[src/rtl/if_branch_predictor_pkg.sv]
// Shared widths and 2-bit counter encodings for the IF-stage branch predictor.
package if_branch_predictor_pkg;

    localparam int WORD           = 32;
    localparam int DEF_INDEX_BITS = 6;
    localparam int DEF_TAG_BITS   = 8;

    typedef enum logic [1:0] {
        SNT = 2'b00,
        WNT = 2'b01,
        WT  = 2'b10,
        ST  = 2'b11
    } ctr_t;

endpackage

[src/rtl/if_branch_predictor_sat_counter2.sv]
// Next-state function of a 2-bit saturating taken/not-taken counter.
module sat_counter2
    import if_branch_predictor_pkg::*;
(
    input  ctr_t ctr,
    input  logic taken,
    output ctr_t ctr_nxt
);

    always_comb begin
        ctr_nxt = ctr;
        unique case (ctr)
            SNT: ctr_nxt = taken ? WNT : SNT;
            WNT: ctr_nxt = taken ? WT  : SNT;
            WT:  ctr_nxt = taken ? ST  : WNT;
            ST:  ctr_nxt = taken ? ST  : WT;
            default: ctr_nxt = WNT;
        endcase
    end

endmodule

[src/rtl/if_branch_predictor.sv]
// Direct-mapped 2-bit counter predictor with tagged targets, trained from EX.
module if_branch_predictor
    import if_branch_predictor_pkg::*;
#(
    parameter int INDEX_BITS = DEF_INDEX_BITS,
    parameter int TAG_BITS   = DEF_TAG_BITS
) (
    input  logic            clk,
    input  logic            rstn,
    input  logic [WORD-1:0] PC_IF,
    output logic            predict,
    output logic [WORD-1:0] PC_Predict,
    input  logic            upd_valid,
    input  logic [WORD-1:0] upd_pc,
    input  logic            upd_taken,
    input  logic [WORD-1:0] upd_target,
    input  logic            upd_mispredict,
    output logic [31:0]     branch_cnt,
    output logic [31:0]     miss_cnt
);

    localparam int ENTRIES = 1 << INDEX_BITS;
    localparam int TAG_LO  = INDEX_BITS + 2;
    localparam int TAG_HI  = INDEX_BITS + TAG_BITS + 1;

    logic [ENTRIES-1:0]  valid_q;
    logic [TAG_BITS-1:0] tag_q    [ENTRIES];
    logic [WORD-1:0]     target_q [ENTRIES];
    ctr_t                ctr_q    [ENTRIES];
    logic [31:0]         branch_cnt_q;
    logic [31:0]         miss_cnt_q;

    logic [INDEX_BITS-1:0] rd_idx;
    logic [TAG_BITS-1:0]   rd_tag;
    logic                  rd_hit;
    logic [INDEX_BITS-1:0] wr_idx;
    logic [TAG_BITS-1:0]   wr_tag;
    logic                  wr_hit;
    ctr_t                  sat_nxt;
    logic                  unused_pc;

    assign rd_idx = PC_IF[INDEX_BITS+1:2];
    assign rd_tag = PC_IF[TAG_HI:TAG_LO];
    assign rd_hit = valid_q[rd_idx] && (tag_q[rd_idx] == rd_tag);

    assign predict    = rd_hit && ctr_q[rd_idx][1];
    assign PC_Predict = predict ? target_q[rd_idx] : PC_IF + WORD'(4);

    assign wr_idx = upd_pc[INDEX_BITS+1:2];
    assign wr_tag = upd_pc[TAG_HI:TAG_LO];
    assign wr_hit = valid_q[wr_idx] && (tag_q[wr_idx] == wr_tag);

    assign unused_pc = ^{PC_IF[1:0], PC_IF[WORD-1:TAG_HI+1],
                         upd_pc[1:0], upd_pc[WORD-1:TAG_HI+1]};

    sat_counter2 u_sat (
        .ctr     (ctr_q[wr_idx]),
        .taken   (upd_taken),
        .ctr_nxt (sat_nxt)
    );

    always_ff @(posedge clk or negedge rstn) begin
        if (!rstn) begin
            valid_q <= '0;
            for (int i = 0; i < ENTRIES; i++) begin
                ctr_q[i] <= WNT;
            end
        end else if (upd_valid) begin
            valid_q[wr_idx] <= 1'b1;
            ctr_q[wr_idx]   <= wr_hit ? sat_nxt : (upd_taken ? WT : WNT);
        end
    end

    // Tags/targets need no clear: valid gates every use of them.
    always_ff @(posedge clk) begin
        if (rstn && upd_valid && (!wr_hit || upd_taken)) begin
            tag_q[wr_idx]    <= wr_tag;
            target_q[wr_idx] <= upd_target;
        end
    end

    always_ff @(posedge clk or negedge rstn) begin
        if (!rstn) begin
            branch_cnt_q <= '0;
            miss_cnt_q   <= '0;
        end else if (upd_valid) begin
            branch_cnt_q <= branch_cnt_q + 32'd1;
            if (upd_mispredict) begin
                miss_cnt_q <= miss_cnt_q + 32'd1;
            end
        end
    end

    assign branch_cnt = branch_cnt_q;
    assign miss_cnt   = miss_cnt_q;

endmodule

[config.mk]
export PLATFORM = ihp-sg13g2
export DESIGN_NAME = if_branch_predictor
export DESIGN_NICKNAME = d
export VERILOG_FILES = /design/src/rtl/if_branch_predictor_pkg.sv /design/src/rtl/if_branch_predictor_sat_counter2.sv /design/src/rtl/if_branch_predictor.sv
export SDC_FILE = /design/constraint.sdc
export NUM_CORES = 2
export LEC_CHECK = 0
export ABC_CLOCK_PERIOD_IN_PS = 4900
export BUFFER_PORTS_ARGS = -buffer_cell sg13g2_buf_2
export CELL_PAD_IN_SITES_DETAIL_PLACEMENT = 0
export CELL_PAD_IN_SITES_GLOBAL_PLACEMENT = 2
export CORE_MARGIN = 20
export CORE_UTILIZATION = 49
export DETAILED_ROUTE_END_ITERATION = 7
export PLACE_DENSITY_LB_ADDON = 0.2
export SYNTH_ARGS = -nofsm -noshare
export SYNTH_HDL_FRONTEND = slang
export SYNTH_HIERARCHICAL = 1
export SYNTH_SLANG_ARGS = --single-unit
[constraint.sdc]
create_clock -name clk -period 4.9 [get_ports clk]
set_input_delay 1.225 -clock clk [delete_from_list [all_inputs] [get_ports clk]]
set_output_delay 1.225 -clock clk [all_outputs]
set_load 0.01 [all_outputs]
[ihp-sg13g2_excerpts/config.mk]
# Excerpt of ihp-sg13g2/config.mk
# A value set with ?= is a default, which the design's own settings replace.
export DONT_USE_CELLS += \
sg13g2_lgcp_1 \
sg13g2_sighold \
sg13g2_slgcp_1 \
sg13g2_dfrbp_2
export CORE_MARGIN ?= 17.5
export PLACE_DENSITY ?= 0.65
export MIN_ROUTING_LAYER    ?= Metal2
export MAX_ROUTING_LAYER    ?= Metal5
[ihp-sg13g2_excerpts/tech.lef]
# Excerpt of ihp-sg13g2/lef/sg13g2_tech.lef
LAYER Metal1
  TYPE ROUTING ;
  DIRECTION HORIZONTAL ;
  PITCH 0.42 ;
  WIDTH 0.16 ;
END Metal1
LAYER Metal2
  TYPE ROUTING ;
  DIRECTION VERTICAL ;
  PITCH 0.48 ;
  WIDTH 0.20 ;
END Metal2
LAYER Metal3
  TYPE ROUTING ;
  DIRECTION HORIZONTAL ;
  PITCH 0.42 ;
  WIDTH 0.20 ;
END Metal3
LAYER Metal4
  TYPE ROUTING ;
  DIRECTION VERTICAL ;
  PITCH 0.48 ;
  WIDTH 0.20 ;
END Metal4
LAYER Metal5
  TYPE ROUTING ;
  DIRECTION HORIZONTAL ;
  PITCH 0.42 ;
  WIDTH 0.20 ;
END Metal5
# Excerpt of ihp-sg13g2/lef/sg13g2_stdcell.lef
SITE CoreSite
  CLASS CORE ;
  SIZE 0.48 BY 3.78 ;
END CoreSite
[ihp-sg13g2_excerpts/setRC.tcl]
# Excerpt of ihp-sg13g2/setRC.tcl
# Resistance in kohm and capacitance in pF, per um of wire. Final timing uses extracted values instead.
set_layer_rc -layer Metal2 -resistance 2.53519E-03 -capacitance 1.69121E-04
set_layer_rc -layer Metal3 -resistance 1.54329E-03 -capacitance 1.82832E-04
set_layer_rc -layer Metal4 -resistance 6.31424E-04 -capacitance 1.66454E-04
set_layer_rc -layer Metal5 -resistance 6.84051E-04 -capacitance 8.57431E-05
set_wire_rc -signal -resistance 2.07259E-03 -capacitance 1.73072E-04
set_wire_rc -clock -resistance 2.48603E-03 -capacitance 1.44812E-04
[ihp-sg13g2_excerpts/cells.lib]
/* Parts of the Liberty data used for synthesis and timing (excerpt, values as in the source).
   Cells: for some kinds of gate, the type with the most instances after synthesis. Some cells of
   the worst setup path after synthesis are included. Delay tables are given for some arcs of that
   path, cut to the rows and columns near its slews and loads. Where several tables fit an arc's
   edges, the slowest sets its delay; tables that set no delay on this path are left out. Other
   cells, attributes and tables are omitted. */
/* ihp-sg13g2/lib/sg13g2_stdcell_typ_1p20V_25C.lib */
library (sg13g2_stdcell_typ_1p20V_25C) {
  delay_model : table_lookup;
  capacitive_load_unit (1,pf);
  leakage_power_unit : "1pW";
  time_unit : "1ns";
  voltage_unit : "1V";
  nom_temperature : 25;
  nom_voltage : 1.2;
  operating_conditions (sg13g2_stdcell_typ_1p20V_25C) {
    process : 1;
    temperature : 25;
    voltage : 1.2;
  }
  lu_table_template (TIMING_DELAY_7x7ds1) {
    variable_1 : input_net_transition;
    variable_2 : total_output_net_capacitance;
  }
  cell (sg13g2_a21oi_1) {
    area : 9.072;
    cell_leakage_power : 114.477;
    pin (Y) {
      direction : "output";
      function : "!((A1*A2)+B1)";
      max_capacitance : 0.3;
    }
    pin (A1) {
      direction : "input";
      capacitance : 0.00301392;
    }
    pin (A2) {
      direction : "input";
      capacitance : 0.00304949;
    }
    pin (B1) {
      direction : "input";
      capacitance : 0.00287829;
    }
  }
  cell (sg13g2_buf_1) {
    area : 7.2576;
    cell_leakage_power : 110.317;
    pin (X) {
      direction : "output";
      function : "A";
      max_capacitance : 0.3;
    }
    pin (A) {
      direction : "input";
      capacitance : 0.00226339;
    }
  }
  cell (sg13g2_buf_2) {
    area : 9.072;
    pin (X) {
      direction : "output";
      function : "A";
      max_capacitance : 0.6;
      timing () {
        related_pin : "A";
        timing_sense : positive_unate;
        timing_type : combinational;
        cell_rise (TIMING_DELAY_7x7ds1) {
          index_1 ("0.0186, 0.0966, 0.174");
          index_2 ("0.001, 0.0468");
          values ( \
            "0.0560683, 0.126202", \
            "0.0935084, 0.164723", \
            "0.117733, 0.190429" \
          );
        }
      }
    }
    pin (A) {
      direction : "input";
      capacitance : 0.00261926;
    }
  }
  cell (sg13g2_dfrbpq_1) {
    area : 48.9888;
    cell_leakage_power : 510.516;
    pin (Q) {
      direction : "output";
      function : "IQ";
      max_capacitance : 0.3;
    }
    pin (CLK) {
      direction : "input";
      capacitance : 0.00276968;
    }
    pin (D) {
      direction : "input";
      capacitance : 0.00141962;
    }
    pin (RESET_B) {
      direction : "input";
      capacitance : 0.00508666;
    }
    ff (IQ,IQN) {
      clear : "RESET_B'";
      clocked_on : "CLK";
      next_state : "D";
    }
  }
  cell (sg13g2_mux2_1) {
    area : 18.144;
    cell_leakage_power : 246.339;
    pin (X) {
      direction : "output";
      function : "(!S*A0)+(S*A1)";
      max_capacitance : 0.3;
    }
    pin (A0) {
      direction : "input";
      capacitance : 0.00278055;
    }
    pin (A1) {
      direction : "input";
      capacitance : 0.00288461;
    }
    pin (S) {
      direction : "input";
      capacitance : 0.00505031;
    }
  }
  cell (sg13g2_mux4_1) {
    area : 38.1024;
    pin (X) {
      direction : "output";
      function : "(A0*(!S0*!S1))+(A1*(S0*!S1))+(A2*(!S0*S1))+(A3*(S0*S1))";
      max_capacitance : 0.3;
      timing () {
        related_pin : "A3";
        timing_sense : positive_unate;
        timing_type : combinational;
        cell_fall (TIMING_DELAY_7x7ds1) {
          index_1 ("0.0186, 0.0966");
          index_2 ("0.001, 0.0234, 0.039");
          values ( \
            "0.171646, 0.252591, 0.292632", \
            "0.202228, 0.283032, 0.323331" \
          );
        }
      }
    }
    pin (A0) {
      direction : "input";
      capacitance : 0.0027824;
    }
    pin (A1) {
      direction : "input";
      capacitance : 0.00275974;
    }
    pin (A2) {
      direction : "input";
      capacitance : 0.00278105;
    }
    pin (A3) {
      direction : "input";
      capacitance : 0.00284281;
    }
    pin (S0) {
      direction : "input";
      capacitance : 0.00824878;
    }
    pin (S1) {
      direction : "input";
      capacitance : 0.00501805;
    }
  }
  cell (sg13g2_nor2_1) {
    area : 7.2576;
    cell_leakage_power : 82.9235;
    pin (Y) {
      direction : "output";
      function : "!(A+B)";
      max_capacitance : 0.3;
    }
    pin (A) {
      direction : "input";
      capacitance : 0.00304068;
    }
    pin (B) {
      direction : "input";
      capacitance : 0.00291906;
    }
  }
  cell (sg13g2_nor4_1) {
    area : 10.8864;
    pin (Y) {
      direction : "output";
      function : "!(A+B+C+D)";
      max_capacitance : 0.3;
      timing () {
        related_pin : "A";
        timing_sense : negative_unate;
        timing_type : combinational;
        cell_rise (TIMING_DELAY_7x7ds1) {
          index_1 ("0.0186, 0.0966");
          index_2 ("0.001, 0.0234");
          values ( \
            "0.11587, 0.382602", \
            "0.141161, 0.408673" \
          );
        }
      }
    }
    pin (A) {
      direction : "input";
      capacitance : 0.00298675;
    }
    pin (B) {
      direction : "input";
      capacitance : 0.003003;
    }
    pin (C) {
      direction : "input";
      capacitance : 0.00297233;
    }
    pin (D) {
      direction : "input";
      capacitance : 0.00283259;
    }
  }
  cell (sg13g2_o21ai_1) {
    area : 9.072;
    pin (Y) {
      direction : "output";
      function : "!((A1+A2)*B1)";
      max_capacitance : 0.3;
      timing () {
        related_pin : "B1";
        timing_sense : negative_unate;
        timing_type : combinational;
        when : "(!A1 * A2)";
        cell_fall (TIMING_DELAY_7x7ds1) {
          index_1 ("0.0186, 0.0966, 0.174");
          index_2 ("0.001, 0.0234, 0.039");
          values ( \
            "0.0305325, 0.125421, 0.189685", \
            "0.0513187, 0.164905, 0.230136", \
            "0.0623565, 0.198658, 0.268314" \
          );
        }
      }
    }
    pin (A1) {
      direction : "input";
      capacitance : 0.00337155;
    }
    pin (A2) {
      direction : "input";
      capacitance : 0.0033406;
    }
    pin (B1) {
      direction : "input";
      capacitance : 0.00320963;
    }
  }
  cell (sg13g2_or4_1) {
    area : 14.5152;
    pin (X) {
      direction : "output";
      function : "(A+B+C+D)";
      max_capacitance : 0.3;
      timing () {
        related_pin : "A";
        timing_sense : positive_unate;
        timing_type : combinational;
        cell_fall (TIMING_DELAY_7x7ds1) {
          index_1 ("0.0186, 0.0966, 0.174");
          index_2 ("0.001, 0.0234");
          values ( \
            "0.186325, 0.273292", \
            "0.21251, 0.299456", \
            "0.231399, 0.318971" \
          );
        }
      }
    }
    pin (A) {
      direction : "input";
      capacitance : 0.00258785;
    }
    pin (B) {
      direction : "input";
      capacitance : 0.00249715;
    }
    pin (C) {
      direction : "input";
      capacitance : 0.00246439;
    }
    pin (D) {
      direction : "input";
      capacitance : 0.00238229;
    }
  }
  cell (sg13g2_xnor2_1) {
    area : 14.5152;
    pin (Y) {
      direction : "output";
      function : "!(A^B)";
      max_capacitance : 0.3;
      timing () {
        related_pin : "B";
        timing_sense : non_unate;
        timing_type : combinational;
        cell_rise (TIMING_DELAY_7x7ds1) {
          index_1 ("0.0186, 0.0966");
          index_2 ("0.001, 0.0234");
          values ( \
            "0.04714, 0.18021", \
            "0.0754391, 0.216223" \
          );
        }
      }
    }
    pin (A) {
      direction : "input";
      capacitance : 0.00562179;
    }
    pin (B) {
      direction : "input";
      capacitance : 0.00508831;
    }
  }
}
== The excerpt's cells in the synthesized netlist ==
{| class="wikitable"
|+ Cells by type
! library cell !! number !! area (µm²)
|-
| dfrbpq_1 || 2816 || 137952.5
|-
| mux2_1 || 2718 || 49315.4
|-
| mux4_1 || 885 || 33720.6
|-
| buf_1 || 481 || 3490.9
|-
| nor2_1 || 247 || 1792.6
|-
| a21oi_1 || 178 || 1614.8
|-
| buf_2 || 148 || 1342.7
|-
| o21ai_1 || 119 || 1079.6
|-
| xnor2_1 || 71 || 1030.6
|-
| nor4_1 || 7 || 76.2
|-
| or4_1 || 2 || 29.0
|-
| other types (28) || 1260 || 22671.8
|-
| all cells || 8932 || 254116.7
|}

== Cell delays on the worst setup path before layout ==
OpenSTA, ideal clock, no wires.

* Kind: in2out
* Input arrival: 1.2250 ns

{| class="wikitable"
|+ Arcs
! library cell !! pins !! transitions !! slew at the input (ns) !! load capacitance (pF) !! cell delay (ns) !! arrival at the output (ns)
|-
| buf_4 || A->X || rise->rise || 0.0000 || 0.0409 || 0.0934 || 1.3184
|-
| buf_4 || A->X || rise->rise || 0.0565 || 0.0765 || 0.1533 || 1.4717
|-
| buf_4 || A->X || rise->rise || 0.0913 || 0.0936 || 0.1864 || 1.6581
|-
| mux4_1 || S0->X || rise->fall || 0.1074 || 0.0028 || 0.2444 || 1.9025
|-
| mux4_1 || A3->X || fall->fall || 0.0383 || 0.0028 || 0.1859 || 2.0884
|-
| mux4_1 || A3->X || fall->fall || 0.0398 || 0.0051 || 0.1946 || 2.2830
|-
| xnor2_1 || B->Y || fall->rise || 0.0461 || 0.0033 || 0.0710 || 2.3541
|-
| o21ai_1 || B1->Y || rise->fall || 0.0619 || 0.0026 || 0.0495 || 2.4036
|-
| or4_1 || A->X || fall->fall || 0.0393 || 0.0030 || 0.2011 || 2.6047
|-
| nor4_1 || A->Y || fall->rise || 0.0422 || 0.0027 || 0.1434 || 2.7480
|-
| buf_2 || A->X || rise->rise || 0.1109 || 0.0269 || 0.1384 || 2.8864
|-
| buf_4 || A->X || rise->rise || 0.0676 || 0.0559 || 0.1423 || 3.0287
|-
| mux2_1 || S->X || rise->fall || 0.0723 || 0.0100 || 0.1881 || 3.2168
|}

* Data arrival time: 3.2168 ns
* Required time: 3.6750 ns
* Path slack: 0.4582 ns

==> reports/results.txt <==
Final period util: 1.042
Largest area contributor in the netlist: dfrbpq_1
Worst setup EP type: output port
Final hold viol count: 0
Worst vdd ir: 4.844 mV
Area grow syn2layout: 18.04%
Internal power: 0.04973 W
DIE AREA: 577800 sq um
Via count: 84281
CTS tree: done
Ys flop type: dfrbpq_1
First-pass GRT wire length: 837.3 mm
Arr. time, crit path: 3.88 ns
H-Tree Depth: 6
Number of global-route vias before repair: 89710
Pleak: 15750 nW
Port bufs: 179
Fraction of synthesized area in multiplexers: 0.3268
Setup tns final: -4.644 ns
Switching pwr: 0.009831 W
Required @ worst endpoint: 3.67 ns
Cts bufs inserted: 421
Worst-skew pair later-pin latency: 0.52 ns
Hold WC Path Type: register to register
Metal3 WL: 275.0 mm
Failing checks: max-fanout violations, negative setup slack
Sequential-to-total area share from yosys stat: 0.5429
DRC: 0
GRT Total Usage: 0.1298
Clk sink count: 2816
Total global routing overflow: 0
Crit path time final: 5.104 ns
Ranking of synthesized cells by area: dfrbpq_1 54%, mux2_1 19%, mux4_1 13%, buf_16 3.7%, buf_8 1.4%
Max-slew violation count: 0
Final Wtd Congestion: 0.4995
Clk slew on worst S/H paths: 0.02 ns
Simple-gate area share of the yosys netlist: 0.02809
Seq cells post-synth: 2816
Hold_ws: 0.2835 ns
Detailed placement HPWL: 461.6 mm
Pre-antenna DRT Iters: 5
Status: finished with violations
Fmax: 195.9 MHz
Metal2 wire length: 307.8 mm
R2R Setup Slk: 1.64 ns
DR vias/cell: 6.580
Main combinational cell family by area after synthesis: multiplexers
Sequential fraction of design power: 0.583
Unique masters post-synth: 39
Metal4 wire length: 20.49 mm
Combinational power share: 0.072
Die H: 760.2 um
ANT nets after route: 0
Drt initial violations: 5008
Netlist Area Pre-Place: 254100 sq um
Max-fanout violation count: 4
# hold bufs at CTS: 0
Complex-gate fraction of the synthesized area: 0.02005
Tapcells: 0
XOR/XNOR Fraction of Synth Area: 0.005998
Unrepaired setup endpoints after global routing: true
Drt wl/cell: 47.16 um
Most frequent cells in the layout: 2816 x dfrbpq_1, 2709 x mux2_1, 2560 x tiehi
Switching portion of total power: 0.1650
Clock root buffer: buf_16
Avg Inst Size Synth: 28.45 sq um
Commonest non-fill, non-tap cell in the layout: dfrbpq_1
Worst-margin pin slew: 0.7450 ns
Clk pwr share: 0.345
Max-cap viol count: 0
Highest net fanout along the worst path: 8
Share of cells above drive strength 1: 0.1147
Initial core utilization: 0.4944
Final setup viols: 33
Worst setup margin: -0.2035 ns
Largest net degree at the start of global routing: 17
Worst slew margin: 0.7029
Power density cells: 198.6 nW/um^2
Max Buffers Root-to-Sink: 4
Startpoint types: input pin
Row count: 189
Worst-case clock skew: 0.03366 ns
Syn Inst Count: 8932
YS warnings: 4
Core area: 514000 sq um
Final nets: 12879
Chip width: 760.2 um
IO Pins: 198
Synth top area share: 0.5429
CP Class: input pin to output port
Total Routed Length: 604.1 mm
Antenna violations before repair: 10
-- worst max-delay path: stages --
cell and delay (ns):
buf_16 0.06, buf_4 0.13, buf_8 0.12, buf_8 0.11
buf_4 0.13, mux4_1 0.24, nand2b_1 0.09, o21ai_1 0.05
a22oi_1 0.11, nand4_1 0.09, nand4_1 0.27, buf_2 0.15
or4_1 0.21, nor4_2 0.17, buf_8 0.14, buf_16 0.09
buf_16 0.08, buf_16 0.07, mux2_2 0.21, buf_8 0.10
-- area by class of cell --
| class | count | area (sq um) |
|---|---|---|
| inverters | 38 | 214.1 |
| fillers | 24363 | 214100 |
| repair buffers | 1942 | 25810 |
| tie cells | 2560 | 18580 |
| multi-input cells | 4999 | 96850 |
| clock buffers | 453 | 20550 |
| diodes | 1 | 5.443 |
| flip-flops and latches | 2816 | 138000 |
-- path summary, 6_finish.rpt --
path,to,from,depth (start not counted)
setup reg to reg,target_q[44][22],tag_q[49][2],16
hold reg to reg,miss_cnt[31],miss_cnt[31],1
setup / recovery,PC_Predict[6],PC_IF[2],20
min in group asynchronous,valid_q[42],rstn,1
hold / removal,miss_cnt[31],miss_cnt[31],1
max in group asynchronous,ctr_q[97],rstn,6
-- flip-flops by register name, summed over array words and instances, names as in the netlist --
register    flops
miss_cnt       32
ctr_q         128
target_q     2048
valid_q        64
branch_cnt     32
tag_q         512
-- repair_timing --
| item | CTS | global route |
|---|---|---|
| setup buffers | 11 | 9 |
| endpoints found under the setup margin | 33 | 33 |
| resized for setup | 56 | 14 |
| pin swaps | 7 | 7 |
-- routing by layer --
layer   global-route usage  part of all wire
Metal2              0.3054              0.51
Metal3              0.2164              0.46
Metal4            0.005253             0.034
Metal5           0.0001677            0.0014
-- power by group through the flow --
stage	sequential, W	clock, W	combinational [W]
2_1_floorplan	0.0346	0	0.00321
3_3_place_gp	0.0349	0	0.00414
3_5_place_dp	0.0350	0	0.00419
4_1_cts	0.0347	0.0206	0.00424
5_1_grt	0.0349	0.0214	0.00459
6_report	0.0347	0.0206	0.00428
-- synth_stat cells, types with 26 or more instances --
library cell  instances
a22oi_1             120
a221oi_1             60
buf_1               481
nand2b_1             61
xnor2_1              71
buf_4                91
and2_1               26
o21ai_1             119
nand4_1              80
mux4_1              885
nand2_1             117
buf_2               148
nor2_1              247
mux2_1             2718
xor2_1               34
dfrbpq_1           2816
buf_16              209
or2_1                73
buf_8               149
nand3_1              77
inv_1                36
a21oi_1             178
-- cell families (layout without fill, tap and decap cells) --
| group | Yosys count | count (layout) |
|---|---|---|
| muxes | 3603 | 3603 |
| DFF | 2816 | 2816 |
| buffers and inverters | 1116 | 2433 |
| and+or+nand+nor | 796 | 796 |
| AOI/OAI and AO/OA | 495 | 495 |
| xor gates and xnor gates | 105 | 105 |
| other | 1 | 2561 |
-- per-stage QoR --
step	cells	total power (W)	cell area (sq um)	utilization	setup WS (ns)
floorplan	11491	0.03783	272700	-	0.4582
global placement	12336	0.03901	278700	0.5423	-1.930
detailed placement	12340	0.03916	278800	0.5423	-2.377
CTS	12802	0.05953	299800	0.5833	-0.2783
global route	12809	0.06084	300000	0.5835	-0.3538
finish	12809	0.05958	300000	0.5835	-0.2035
(Power assumes the default switching activity.)
